**src/rtl/cond_status_unit.sv**
```systemverilog
// rtl/cond_status_unit.sv - condition-code evaluator with NZCV status register and pending flag-writer tracking
//
// Ports:
//   clk, rst            single clock, synchronous active-high reset
//   in_valid/in_ready   bundle handshake; accept = in_valid & in_ready
//   in_cond             NUM_PORTS 4-bit condition fields, port k at [4k+3:4k]
//   in_sets_flags       presented bundle contains one flag-setting instruction
//   flag_wr_en/_data    NZCV writeback from execute (bit3=N, bit2=Z, bit1=C, bit0=V)
//   flush               discards all outstanding flag writers
//   out_valid, out_met  registered per-port condition results, one cycle after accept
//   status_q            architectural NZCV register
//   pending_cnt         number of outstanding flag writers
module cond_status_unit #(
    parameter int NUM_PORTS   = 2,
    parameter int MAX_PENDING = 3,
    parameter int CNT_W       = 3
) (
    input  logic                   clk,
    input  logic                   rst,
    input  logic                   in_valid,
    input  logic [4*NUM_PORTS-1:0] in_cond,
    input  logic                   in_sets_flags,
    output logic                   in_ready,
    input  logic                   flag_wr_en,
    input  logic [3:0]             flag_wr_data,
    input  logic                   flush,
    output logic                   out_valid,
    output logic [NUM_PORTS-1:0]   out_met,
    output logic [3:0]             status_q,
    output logic [CNT_W-1:0]       pending_cnt
);

    localparam logic [CNT_W-1:0] MAX_P = CNT_W'(MAX_PENDING);

    logic                 wr_dec;
    logic [CNT_W-1:0]     eff_pending;
    logic                 accept;
    logic                 set_inc;
    logic [3:0]           eval_flags;
    logic [NUM_PORTS-1:0] met;

    function automatic logic cond_eval(input logic [3:0] code, input logic [3:0] nzcv);
        logic n, z, c, v;
        logic r;
        n = nzcv[3];
        z = nzcv[2];
        c = nzcv[1];
        v = nzcv[0];
        case (code)
            4'h0:    r = z;
            4'h1:    r = !z;
            4'h2:    r = c;
            4'h3:    r = !c;
            4'h4:    r = n;
            4'h5:    r = !n;
            4'h6:    r = v;
            4'h7:    r = !v;
            4'h8:    r = c && !z;
            4'h9:    r = !c || z;
            4'hA:    r = (n == v);
            4'hB:    r = (n != v);
            4'hC:    r = !z && (n == v);
            4'hD:    r = z || (n != v);
            4'hE:    r = 1'b1;
            default: r = 1'b0;
        endcase
        return r;
    endfunction

    // A writeback retires one outstanding writer; with nothing outstanding it
    // only updates the flags and must not wrap the counter.
    assign wr_dec      = flag_wr_en && (pending_cnt != '0);
    assign eff_pending = pending_cnt - CNT_W'(wr_dec);

    // Bundles that only read flags must wait for every writer to drain.
    // Flag-setting bundles may issue behind outstanding writers, bounded so
    // the counter can never pass MAX_PENDING.
    assign in_ready = !flush &&
                      (in_sets_flags ? (eff_pending < MAX_P) : (eff_pending == '0));

    assign accept  = in_valid && in_ready;
    assign set_inc = accept && in_sets_flags;

    // Same-cycle writeback is bypassed into evaluation.
    assign eval_flags = flag_wr_en ? flag_wr_data : status_q;

    always_comb begin
        met = '0;
        for (int k = 0; k < NUM_PORTS; k++) begin
            met[k] = cond_eval(in_cond[4*k +: 4], eval_flags);
        end
    end

    always_ff @(posedge clk) begin
        if (rst) begin
            status_q    <= 4'b0000;
            pending_cnt <= '0;
            out_valid   <= 1'b0;
            out_met     <= '0;
        end else begin
            if (flag_wr_en) begin
                status_q <= flag_wr_data;
            end
            if (flush) begin
                pending_cnt <= '0;
            end else begin
                pending_cnt <= pending_cnt + CNT_W'(set_inc) - CNT_W'(wr_dec);
            end
            out_valid <= accept;
            if (accept) begin
                out_met <= met;
            end
        end
    end

endmodule

```
**config.mk**
```make
export PLATFORM = asap7
export DESIGN_NAME = cond_status_unit
export DESIGN_NICKNAME = d
export VERILOG_FILES = /design/src/rtl/cond_status_unit.sv
export SDC_FILE = /design/constraint.sdc
export NUM_CORES = 1
export LEC_CHECK = 0
export ABC_AREA = 1
export BUFFER_PORTS_ARGS = -buffer_cell BUFx4_ASAP7_75t_R
export CAP_MARGIN = 20
export CELL_PAD_IN_SITES_DETAIL_PLACEMENT = 2
export CELL_PAD_IN_SITES_GLOBAL_PLACEMENT = 2
export CORE_MARGIN = 2
export CORE_UTILIZATION = 30
export CORNER = BC
export CTS_CLUSTER_DIAMETER = 10
export DETAILED_ROUTE_END_ITERATION = 10
export GPL_ROUTABILITY_DRIVEN = 0
export PLACE_DENSITY = 0.86
export SETUP_SLACK_MARGIN = 40.0
export SYNTH_ARGS = -nofsm -noshare
export SYNTH_HDL_FRONTEND = slang
export SYNTH_SLANG_ARGS = --single-unit
```
**constraint.sdc**
```tcl
# times in ps, capacitances in fF
create_clock -name clk -period 260 [get_ports clk]
set_clock_uncertainty 20 [all_clocks]
set_input_delay 13 -clock clk [delete_from_list [all_inputs] [get_ports clk]]
set_output_delay 13 -clock clk [all_outputs]
set_load 0.5 [all_outputs]
```
**asap7_excerpts/config.mk**
```make
# From asap7/config.mk (excerpt)
# The design's config.mk overrides what is set with ?=.
export DONT_USE_CELLS          = *x1p*_ASAP7* *xp*_ASAP7*
export DONT_USE_CELLS          += SDF* ICG*
export IO_PLACER_H             ?= M4
export IO_PLACER_V             ?= M5
export PLACE_DENSITY ?= 0.60
export MIN_ROUTING_LAYER       ?= M2
export MIN_CLK_ROUTING_LAYER   ?= M4
export MAX_ROUTING_LAYER       ?= M7
```
**asap7_excerpts/tech.lef**
```lef
# From asap7/lef/asap7_tech_1x_201209.lef (excerpt)
LAYER M1
  TYPE ROUTING ;
  DIRECTION VERTICAL ;
  PITCH 0.036 ;
  WIDTH 0.018 ;
END M1
LAYER M2
  TYPE ROUTING ;
  DIRECTION HORIZONTAL ;
  WIDTH 0.018 ;
  PITCH 0.045 0.036 ;
END M2
LAYER M3
  TYPE ROUTING ;
  DIRECTION VERTICAL ;
  PITCH 0.036 ;
  WIDTH 0.018 ;
END M3
LAYER M4
  TYPE ROUTING ;
  DIRECTION HORIZONTAL ;
  PITCH 0.048 ;
  WIDTH 0.024 ;
END M4
LAYER M5
  TYPE ROUTING ;
  DIRECTION VERTICAL ;
  PITCH 0.048 ;
  WIDTH 0.024 ;
END M5
LAYER M6
  TYPE ROUTING ;
  DIRECTION HORIZONTAL ;
  PITCH 0.064 ;
  WIDTH 0.032 ;
END M6
LAYER M7
  TYPE ROUTING ;
  DIRECTION VERTICAL ;
  PITCH 0.064 ;
  WIDTH 0.032 ;
  TYPE ROUTING ;
  DIRECTION VERTICAL ;
END M7
# From asap7/lef/asap7sc7p5t_28_R_1x_220121a.lef (excerpt)
SITE asap7sc7p5t
  CLASS CORE ;
  SIZE 0.054 BY 0.270 ;
END asap7sc7p5t
```
**asap7_excerpts/setRC.tcl**
```tcl
# From asap7/setRC.tcl (excerpt)
# Resistance in kohm and capacitance in fF, per um of wire. Final timing uses extracted values instead.
set_layer_rc -layer M2 -resistance 4.62311E-02 -capacitance 1.84542E-01
set_layer_rc -layer M3 -resistance 3.63251E-02 -capacitance 1.53955E-01
set_layer_rc -layer M4 -resistance 2.03083E-02 -capacitance 1.89434E-01
set_layer_rc -layer M5 -resistance 1.93005E-02 -capacitance 1.71593E-01
set_layer_rc -layer M6 -resistance 1.18619E-02 -capacitance 1.76146E-01
set_layer_rc -layer M7 -resistance 1.25311E-02 -capacitance 1.47030E-01
set_wire_rc -signal -resistance 3.23151E-02 -capacitance 1.73323E-01
set_wire_rc -clock -resistance 5.13971E-02 -capacitance 1.44549E-01
```
**asap7_excerpts/cells.lib**
```liberty
/* Excerpt of the cell library that the flow read, with its values unchanged. It holds, for a
   selection of cell families, the type with the most instances after synthesis of the first run.
   Some cells of the worst setup path after synthesis of the first run are included. Delay tables
   are given for some arcs of that path, cut to the rows and columns near its slews and loads. Units
   and nominal conditions, the same in each file, are given once. Other cells, attributes and tables
   are omitted. */
/* asap7/lib/NLDM/asap7sc7p5t_AO_RVT_FF_nldm_211120.lib.gz */
library (asap7sc7p5t_AO_RVT_FF_nldm_211120) {
  delay_model : table_lookup;
  capacitive_load_unit (1,ff);
  leakage_power_unit : "1pW";
  time_unit : "1ps";
  voltage_unit : "1V";
  nom_temperature : 0;
  nom_voltage : 0.77;
  operating_conditions (PVT_0P77V_0C) {
    process : 1;
    temperature : 0;
    voltage : 0.77;
  }
  cell (AOI21x1_ASAP7_75t_R) {
    area : 0.11664;
    leakage_power () {
      value : 80.7926;
    }
    pin (Y) {
      direction : output;
      function : "(!A1 * !B) + (!A2 * !B)";
      max_capacitance : 23.04;
    }
    pin (A1) {
      direction : input;
      capacitance : 1.23979;
    }
    pin (A2) {
      direction : input;
      capacitance : 1.08977;
    }
    pin (B) {
      direction : input;
      capacitance : 1.24162;
    }
  }
}
/* asap7/lib/NLDM/asap7sc7p5t_INVBUF_RVT_FF_nldm_220122.lib.gz */
library (asap7sc7p5t_INVBUF_RVT_FF_nldm_211120) {
  cell (INVx1_ASAP7_75t_R) {
    area : 0.04374;
    leakage_power () {
      value : 32.6162;
    }
    pin (Y) {
      direction : output;
      function : "!A";
      max_capacitance : 46.08;
    }
    pin (A) {
      direction : input;
      capacitance : 0.683716;
    }
  }
}
/* asap7/lib/NLDM/asap7sc7p5t_OA_RVT_FF_nldm_211120.lib.gz */
library (asap7sc7p5t_OA_RVT_FF_nldm_211120) {
  lu_table_template (delay_template_7x7_x1) {
    variable_1 : input_net_transition;
    variable_2 : total_output_net_capacitance;
  }
  cell (OAI21x1_ASAP7_75t_R) {
    area : 0.11664;
    leakage_power () {
      value : 91.5746;
    }
    pin (Y) {
      direction : output;
      function : "(!A1 * !A2) + (!B)";
      max_capacitance : 46.08;
      timing () {
        related_pin : "A2";
        timing_sense : negative_unate;
        timing_type : combinational;
        cell_fall (delay_template_7x7_x1) {
          index_1 ("5, 10, 20, 40, 80");
          index_2 ("0.72, 1.44, 2.88");
          values ( \
            "6.1407, 7.62529, 10.5357", \
            "7.03989, 8.62288, 11.5487", \
            "8.36556, 10.1542, 13.3661", \
            "10.1684, 12.3779, 16.1787", \
            "12.2802, 15.118, 19.957" \
          );
        }
      }
    }
    pin (A1) {
      direction : input;
      capacitance : 1.23921;
    }
    pin (A2) {
      direction : input;
      capacitance : 1.07892;
    }
    pin (B) {
      direction : input;
      capacitance : 1.37889;
    }
  }
}
/* asap7/lib/NLDM/asap7sc7p5t_SIMPLE_RVT_FF_nldm_211120.lib.gz */
library (asap7sc7p5t_SIMPLE_RVT_FF_nldm_250407) {
  lu_table_template (delay_template_7x7) {
    variable_1 : input_net_transition;
    variable_2 : total_output_net_capacitance;
  }
  cell (AND2x2_ASAP7_75t_R) {
    area : 0.08748;
    pin (Y) {
      direction : output;
      function : "(A * B)";
      max_capacitance : 92.16;
      timing () {
        related_pin : "B";
        timing_sense : positive_unate;
        timing_type : combinational;
        cell_fall (delay_template_7x7) {
          index_1 ("10, 20");
          index_2 ("1.44, 2.88, 5.76");
          values ( \
            "15.5715, 17.8149, 21.6388", \
            "18.7696, 20.9977, 24.8384" \
          );
        }
      }
    }
    pin (A) {
      direction : input;
      capacitance : 0.565527;
    }
    pin (B) {
      direction : input;
      capacitance : 0.577011;
    }
  }
  cell (NAND2x1_ASAP7_75t_R) {
    area : 0.08748;
    cell_leakage_power : 73.0228;
    leakage_power () {
      value : 73.0228;
    }
    pin (Y) {
      direction : output;
      function : "(!A) + (!B)";
      max_capacitance : 46.08;
      timing () {
        related_pin : "A";
        timing_sense : negative_unate;
        timing_type : combinational;
        cell_fall (delay_template_7x7) {
          index_1 ("10, 20");
          index_2 ("2.88, 5.76, 11.52");
          values ( \
            "11.166, 17.006, 28.6087", \
            "12.9468, 19.0134, 30.6546" \
          );
        }
      }
    }
    pin (A) {
      direction : input;
      capacitance : 1.07898;
    }
    pin (B) {
      direction : input;
      capacitance : 1.08055;
    }
  }
  cell (NOR2x1_ASAP7_75t_R) {
    area : 0.08748;
    cell_leakage_power : 45.8729;
    leakage_power () {
      value : 45.8729;
    }
    pin (Y) {
      direction : output;
      function : "(!A * !B)";
      max_capacitance : 46.08;
    }
    pin (A) {
      direction : input;
      capacitance : 1.08944;
    }
    pin (B) {
      direction : input;
      capacitance : 1.10419;
    }
  }
}
/* asap7/lib/NLDM/asap7sc7p5t_SEQ_RVT_FF_nldm_220123.lib */
library (asap7sc7p5t_SEQ_RVT_FF_nldm_220123) {
  lu_table_template (delay_template_7x7) {
    variable_1 : input_net_transition;
    variable_2 : total_output_net_capacitance;
  }
  cell (DFFHQNx1_ASAP7_75t_R) {
    area : 0.2916;
    pin (QN) {
      direction : output;
      function : "IQN";
      max_capacitance : 46.08;
      timing () {
        related_pin : "CLK";
        timing_sense : non_unate;
        timing_type : rising_edge;
        cell_fall (delay_template_7x7) {
          index_1 ("5, 10, 20");
          index_2 ("2.88, 5.76");
          values ( \
            "41.5655, 50.4255", \
            "43.095, 51.954", \
            "45.8049, 54.6668" \
          );
        }
      }
    }
    pin (CLK) {
      direction : input;
      capacitance : 0.52201;
    }
    pin (D) {
      direction : input;
      capacitance : 0.62135;
    }
    ff (IQN,IQNN) {
      clocked_on : "CLK";
      next_state : "!D";
    }
  }
}
```
# == The excerpt's cells in the synthesized netlist of the first run ==
# synth_cells_by_type
cell,count,area_um2
NOR2x1,31,2.712
AOI21x1,25,2.916
OAI21x1,20,2.333
INVx1,20,0.875
NAND2x1,16,1.400
DFFHQNx1,10,2.916
AND2x2,7,0.612
types not in the excerpt (17),25,3.280
total,154,17.044

# == Slew, load and delay along the worst setup path after synthesis of the first run ==
# No wires, ideal clock.
# synth_path_start
path_type,register to register
launch_clk_at_ps,0.0
# synth_arcs
cell,arc,edge_in_out,input_transition_ps,fanout,load_fF,arc_delay_ps,t_out_ps
DFFHQNx1,CLK->QN,rise->fall,0.0,4,3.86,43.1,43.1
NAND2x1,A->Y,fall->rise,29.4,1,1.08,15.6,58.7
NAND2x1,A->Y,rise->fall,16.8,2,3.10,12.8,71.5
NAND3x2,C->Y,fall->rise,17.7,7,7.34,23.7,95.2
OAI21x1,A2->Y,rise->fall,33.5,2,1.68,12.3,107.4
INVx1,A->Y,fall->rise,15.8,2,2.18,12.6,120.0
OAI21x1,A2->Y,rise->fall,16.7,3,2.40,11.7,131.7
AND2x2,B->Y,fall->fall,17.5,1,1.09,17.4,149.1
NOR2x1,A->Y,fall->rise,6.5,1,0.62,7.0,156.1
# synth_path_end
arrival_ps,156.1
t_required_ps,224.6
path_slack_ps,68.5

==> flow_metrics.tcl, run 1 <==
set metrics [dict create \
    outcome "finished, final reports clean" \
    synthTopCellsByArea "DFFHQNx1 17%, AOI21x1 17%, NOR2x1 16%" \
    clk_latency_ps 31 \
    synthFlopType "DFFHQNx1" \
    start_kind "register" \
    grt_usage_pct 4.146 \
    syn-cell-area_um2 17.04 \
    root_buffer "BUFx2" \
    grt_pass1_vias 1470 \
    cts_tree "done" \
    synth_top_area_cell "DFFHQNx1" \
    min_delay_path_depth 5 \
    die_h_um 11.54 \
    drc_errors 0 \
    synth_cell_type_count 24 \
    synth_top_cell_area_share_pct 17.11 \
    rsz0062_at_grt "no" \
    seqCellArea_um2 2.916 \
    synthArstFlopShare_pct 0 \
    power_density_nw_per_um2 9406 \
    path_clk_slew_ps 18 \
    worstPathArrival_ps 212 \
    grt_pass1_wl_um 709 \
    clock_sinks 10 \
    first_pass_iters 2 \
    wirelength_um 453 \
    diodes 0 \
    power.leakage_nw 12.87 \
    slew_headroom_pct 86.97 \
    ys_seq_area_share_pct 17.11 \
    worstRegToRegCells 10 \
    io_buffer_count 28 \
    num_rows 27 \
    setup_tns_ps 0 \
    final.fill_count 379 \
    synth_common_cells "31 x NOR2x1, 25 x AOI21x1, 20 x INVx1, 20 x OAI21x1, 16 x NAND2x1" \
    finalNetCount 216 \
    peakVddDrop_uv 1473 \
    io_pins 29 \
    max_freq_ghz 4.828 \
    syn_inst 154 \
    fin_crit_sh_pct 79.66 \
    die_w_um 11.54 \
    core_um2 54.33 \
    synth_most_common_cell "NOR2x1" \
    cts_buffers 3 \
    die_area_um2 133.1 \
    grt_max_degree 16 \
    yosys_warnings 1 \
    max-cap-violations 0 \
    routedWlPerCell_um 1.805 \
    yosys_register_bits 10 \
    worst_pin_slew_ps 41.71 \
    syn-num-nets 172 \
    drive_gt1_share_pct 34.01 \
    clock_tree.buffer_depth 2 \
    fin_crit_ps 207.1 \
    viasPerCell 5.506 \
    path_class "register to register" \
    multi_input_comb_area_um2 12.25 \
    hold_class "input port to register" \
    grt-ovfl-total 0 \
    antenna_left 0 \
    dp.cells 229 \
    dr.first_iter.drc_count 6 \
    finalSetupViolations 0 \
    start_util_pct 31.37 \
    cts_htree_levels 1 \
    cp-end-kind "register" \
    detailroute.via_count 1382 \
    syn2layout_area_growth_pct 30.88 \
    place_hpwl_um 369.4 \
    hold_violations 0 \
    cp.required_ps 265 \
    synth.avg_cell_area_um2 0.1107 \
    final_cells 251 \
    crit_fanout 4 \
    slew_violations 0 \
]
final cells by class:
cell class	instances	area share (%)
multi-input cells	115	54.90
repair buffers	46	18.89
flip-flops and latches	10	13.07
well taps	54	7.059
inverters	22	4.575
clock buffers	4	1.503
flip-flops by register name (all words and copies together) (netlist names):
register,flops
out_met,2
pending_cnt,3
out_valid,1
status_q,4
critical path: stages, from the launching register on:
cell	delay, ps
DFFHQNx1	45
INVx2	10
NAND2x2	13
NAND2x1	13
XNOR2x1	24
AND2x4	20
OAI21x1	9
BUFx2	16
AOI21x1	7
BUFx2	14
AOI21x1	8
report_power, final:
part	total, mW	switching, mW	internal (mW)
logic	0.0973	0.0536	0.0436
registers	0.0634	0.00229	0.0611
clock network	0.0491	0.0244	0.0247
total	0.210	0.0803	0.129
per-stage QoR:
stage	util [%]	hold slack [ps]	worst slack, ps	total power, mW	cell area [um^2]
after detailed placement	37.95	14.76	54.13	0.1526	20.62
after global placement	37.95	14.40	58.08	0.1515	20.62
after floorplan	-	0.2506	68.53	0.1328	17.04
final	41.06	0.06415	52.89	0.2098	22.31
after CTS	40.58	0.0001804	47.81	0.2073	22.05
after global routing	41.06	1.061	46.14	0.2177	22.31
cells in the final DEF, fill, tap and decap left out, drive strengths merged:
cell / instances
XOR2: 2
BUF: 50
AOI21: 25
NAND3: 1
OAI21: 20
NOR3: 3
DFFHQN: 10
OA21: 1
NAND2: 17
AO21: 2
INV: 22
NOR2: 32
AND3: 2
OA211: 1
AND2: 8
XNOR2: 1
timing repair:
item	4_1_cts	5_1_grt
hold buffers	15	0
setup endpoints to repair	0	1
resized for setup	0	0
setup buffers	0	3
endpoints found under the hold margin	9	0
logic make-up after synthesis:
family	synth area share, %
compound gates	33.11
buf+inv	11.04
xor+xnor	2.908
simple gates	35.84
flops	17.11
final timing paths:
path / start / to / slack (ps)
worst max register to register: status_q[3] / out_met[1] / 53
worst min register to register: out_met[1] / out_met[1] / 26
worst min-delay path: in_cond[7] / out_met[1] / 0.06
worst max-delay path: status_q[3] / out_met[1] / 53
layer usage:
| metal | GRT usage [%] | vias up | wire length, um |
|---|---|---|---|
| M7 | 0 | - | 0 |
| M6 | 0 | 0 | 0 |
| M5 | 1.159 | 0 | 18 |
| M4 | 2.196 | 20 | 40 |
| M3 | 9.097 | 55 | 237 |
| M2 | 7.549 | 736 | 157 |
| M1 | - | 571 | - |
Power figures use the tool's default switching activity.
==> run 2: changes to the inputs <==
- clock period: 260 -> 210 ps (I/O delays scaled with it)
==> flow_metrics.tcl, run 2 (synthesis gave the netlist of run 1 again) <==
set metrics [dict create \
    outcome "finished, final reports clean" \
    power.leakage_nw 13.73 \
    start_util_pct 31.37 \
    path_clk_slew_ps 15 \
    hold_class "input port to register" \
    peakVddDrop_uv 1855 \
    grt_pass1_vias 1555 \
    dr.first_iter.drc_count 12 \
    first_pass_iters 2 \
    worst_slack_ps 28.76 \
    worstPathArrival_ps 188 \
    antenna_left 0 \
    die_h_um 11.54 \
    slew_violations 0 \
    cp-end-kind "register" \
    diodes 0 \
    fin_crit_sh_pct 86.30 \
    io_buffer_count 28 \
    clock_sinks 10 \
    drive_gt1_share_pct 37.75 \
    hold_violations 0 \
    regMostFlops "status_q" \
    detailroute.via_count 1416 \
    power_density_nw_per_um2 10590 \
    fin_crit_ps 181.2 \
    root_buffer "BUFx2" \
    wirelength_um 446 \
    wl_m4_um 31 \
    final.fill_count 384 \
    die_area_um2 133.1 \
    cp.required_ps 217 \
    finalSetupViolations 0 \
    die_w_um 11.54 \
    place_hpwl_um 375.6 \
    max_freq_ghz 5.518 \
    max-cap-violations 0 \
    crit_fanout 4 \
    largest_reg_flops 4 \
    final_cells 258 \
    wl_m3_um 231 \
    viasPerCell 5.488 \
    finalNetCount 224 \
    start_kind "register" \
    rsz0062_at_grt "yes" \
    clock_tree.buffer_depth 2 \
    io_pins 29 \
    drt-m2-wl_um 167 \
    grt-ovfl-total 0 \
    path_class "register to register" \
    slew_headroom_pct 85.70 \
    place_ws_ps 14.83 \
    largestRegisters "status_q x4, pending_cnt x3, out_met x2" \
    clk_latency_ps 29 \
    worst_pin_slew_ps 45.76 \
    postLayoutCoreUtil_pct 42.22 \
    layout_commonest_cell "NOR2x1" \
    setup_tns_ps 0 \
    num_rows 27 \
    cts_htree_levels 1 \
    cts_tree "done" \
    syn2layout_area_growth_pct 34.56 \
    grt_pass1_wl_um 736 \
    grt_usage_pct 4.202 \
    layout_common_cells "31 x NOR2x1, 28 x BUFx4, 25 x AOI21x1, 21 x BUFx2, 20 x OAI21x1" \
    drc_errors 0 \
    dp.cells 230 \
    core_um2 54.33 \
    grt_max_degree 16 \
    routedWlPerCell_um 1.729 \
    cts_buffers 3 \
]
run 2: power by group:
group | leakage, nW | total [mW] | internal [mW] | switching, mW
sequential | 1.67 | 0.0784 | 0.0759 | 0.00252
combinational | 11.9 | 0.120 | 0.0533 | 0.0663
clock | 0.130 | 0.0449 | 0.0193 | 0.0256
run 2: timing repair:
item | CTS | global route
resized for setup | 2 | 0
setup buffers | 6 | 1
setup endpoints to repair | 5 | 5
pin swaps | 2 | 2
hold buffers | 18 | 0
endpoints found under the hold margin | 9 | 0
run 2: layout make-up:
type	count	area (um^2)	area share (%)
clock buffer	3	0.2187	0.9536
inverter	22	1.035	4.514
multi-input combinational	115	12.31	53.66
sequential	10	2.931	12.78
tap	54	1.575	6.866
timing repair buffer	54	4.870	21.23
run 2: final timing paths:
path         cells after the start      startpoint        endpoint  slack [ps]
max reg2reg                      7  pending_cnt[1]  pending_cnt[1]          29
min reg2reg                      2      out_met[1]      out_met[1]          27
min                              3      flag_wr_en     status_q[3]           2
max                              7  pending_cnt[1]  pending_cnt[1]          29
run 2: per-layer routing:
metal	part of all wire, %	vias up	GRT usage (%)
M1	-	586	-
M2	37	771	8.262
M3	52	42	9.210
M4	7.0	17	1.662
M5	3.4	0	1.037
M6	0	0	0
M7	0	-	0
run 2: through the flow:
step	instance area, um^2	power (mW)	hold slack, ps
after floorplan	17.10	0.1651	-2.249
after global placement	20.76	0.1883	11.11
after detailed placement	20.76	0.1901	11.28
after CTS	22.85	0.2443	1.878
after global routing	22.93	0.2525	2.447
final	22.93	0.2429	2.278
run 2: critical path, stage by stage (launching register included):
cell and delay (ps):
DFFHQNx2 50, NAND2x1 13, NAND2x1 14, NAND3x2 18, OAI21x1 12, XOR2x2 28
AND2x2 15, NOR2x1 8
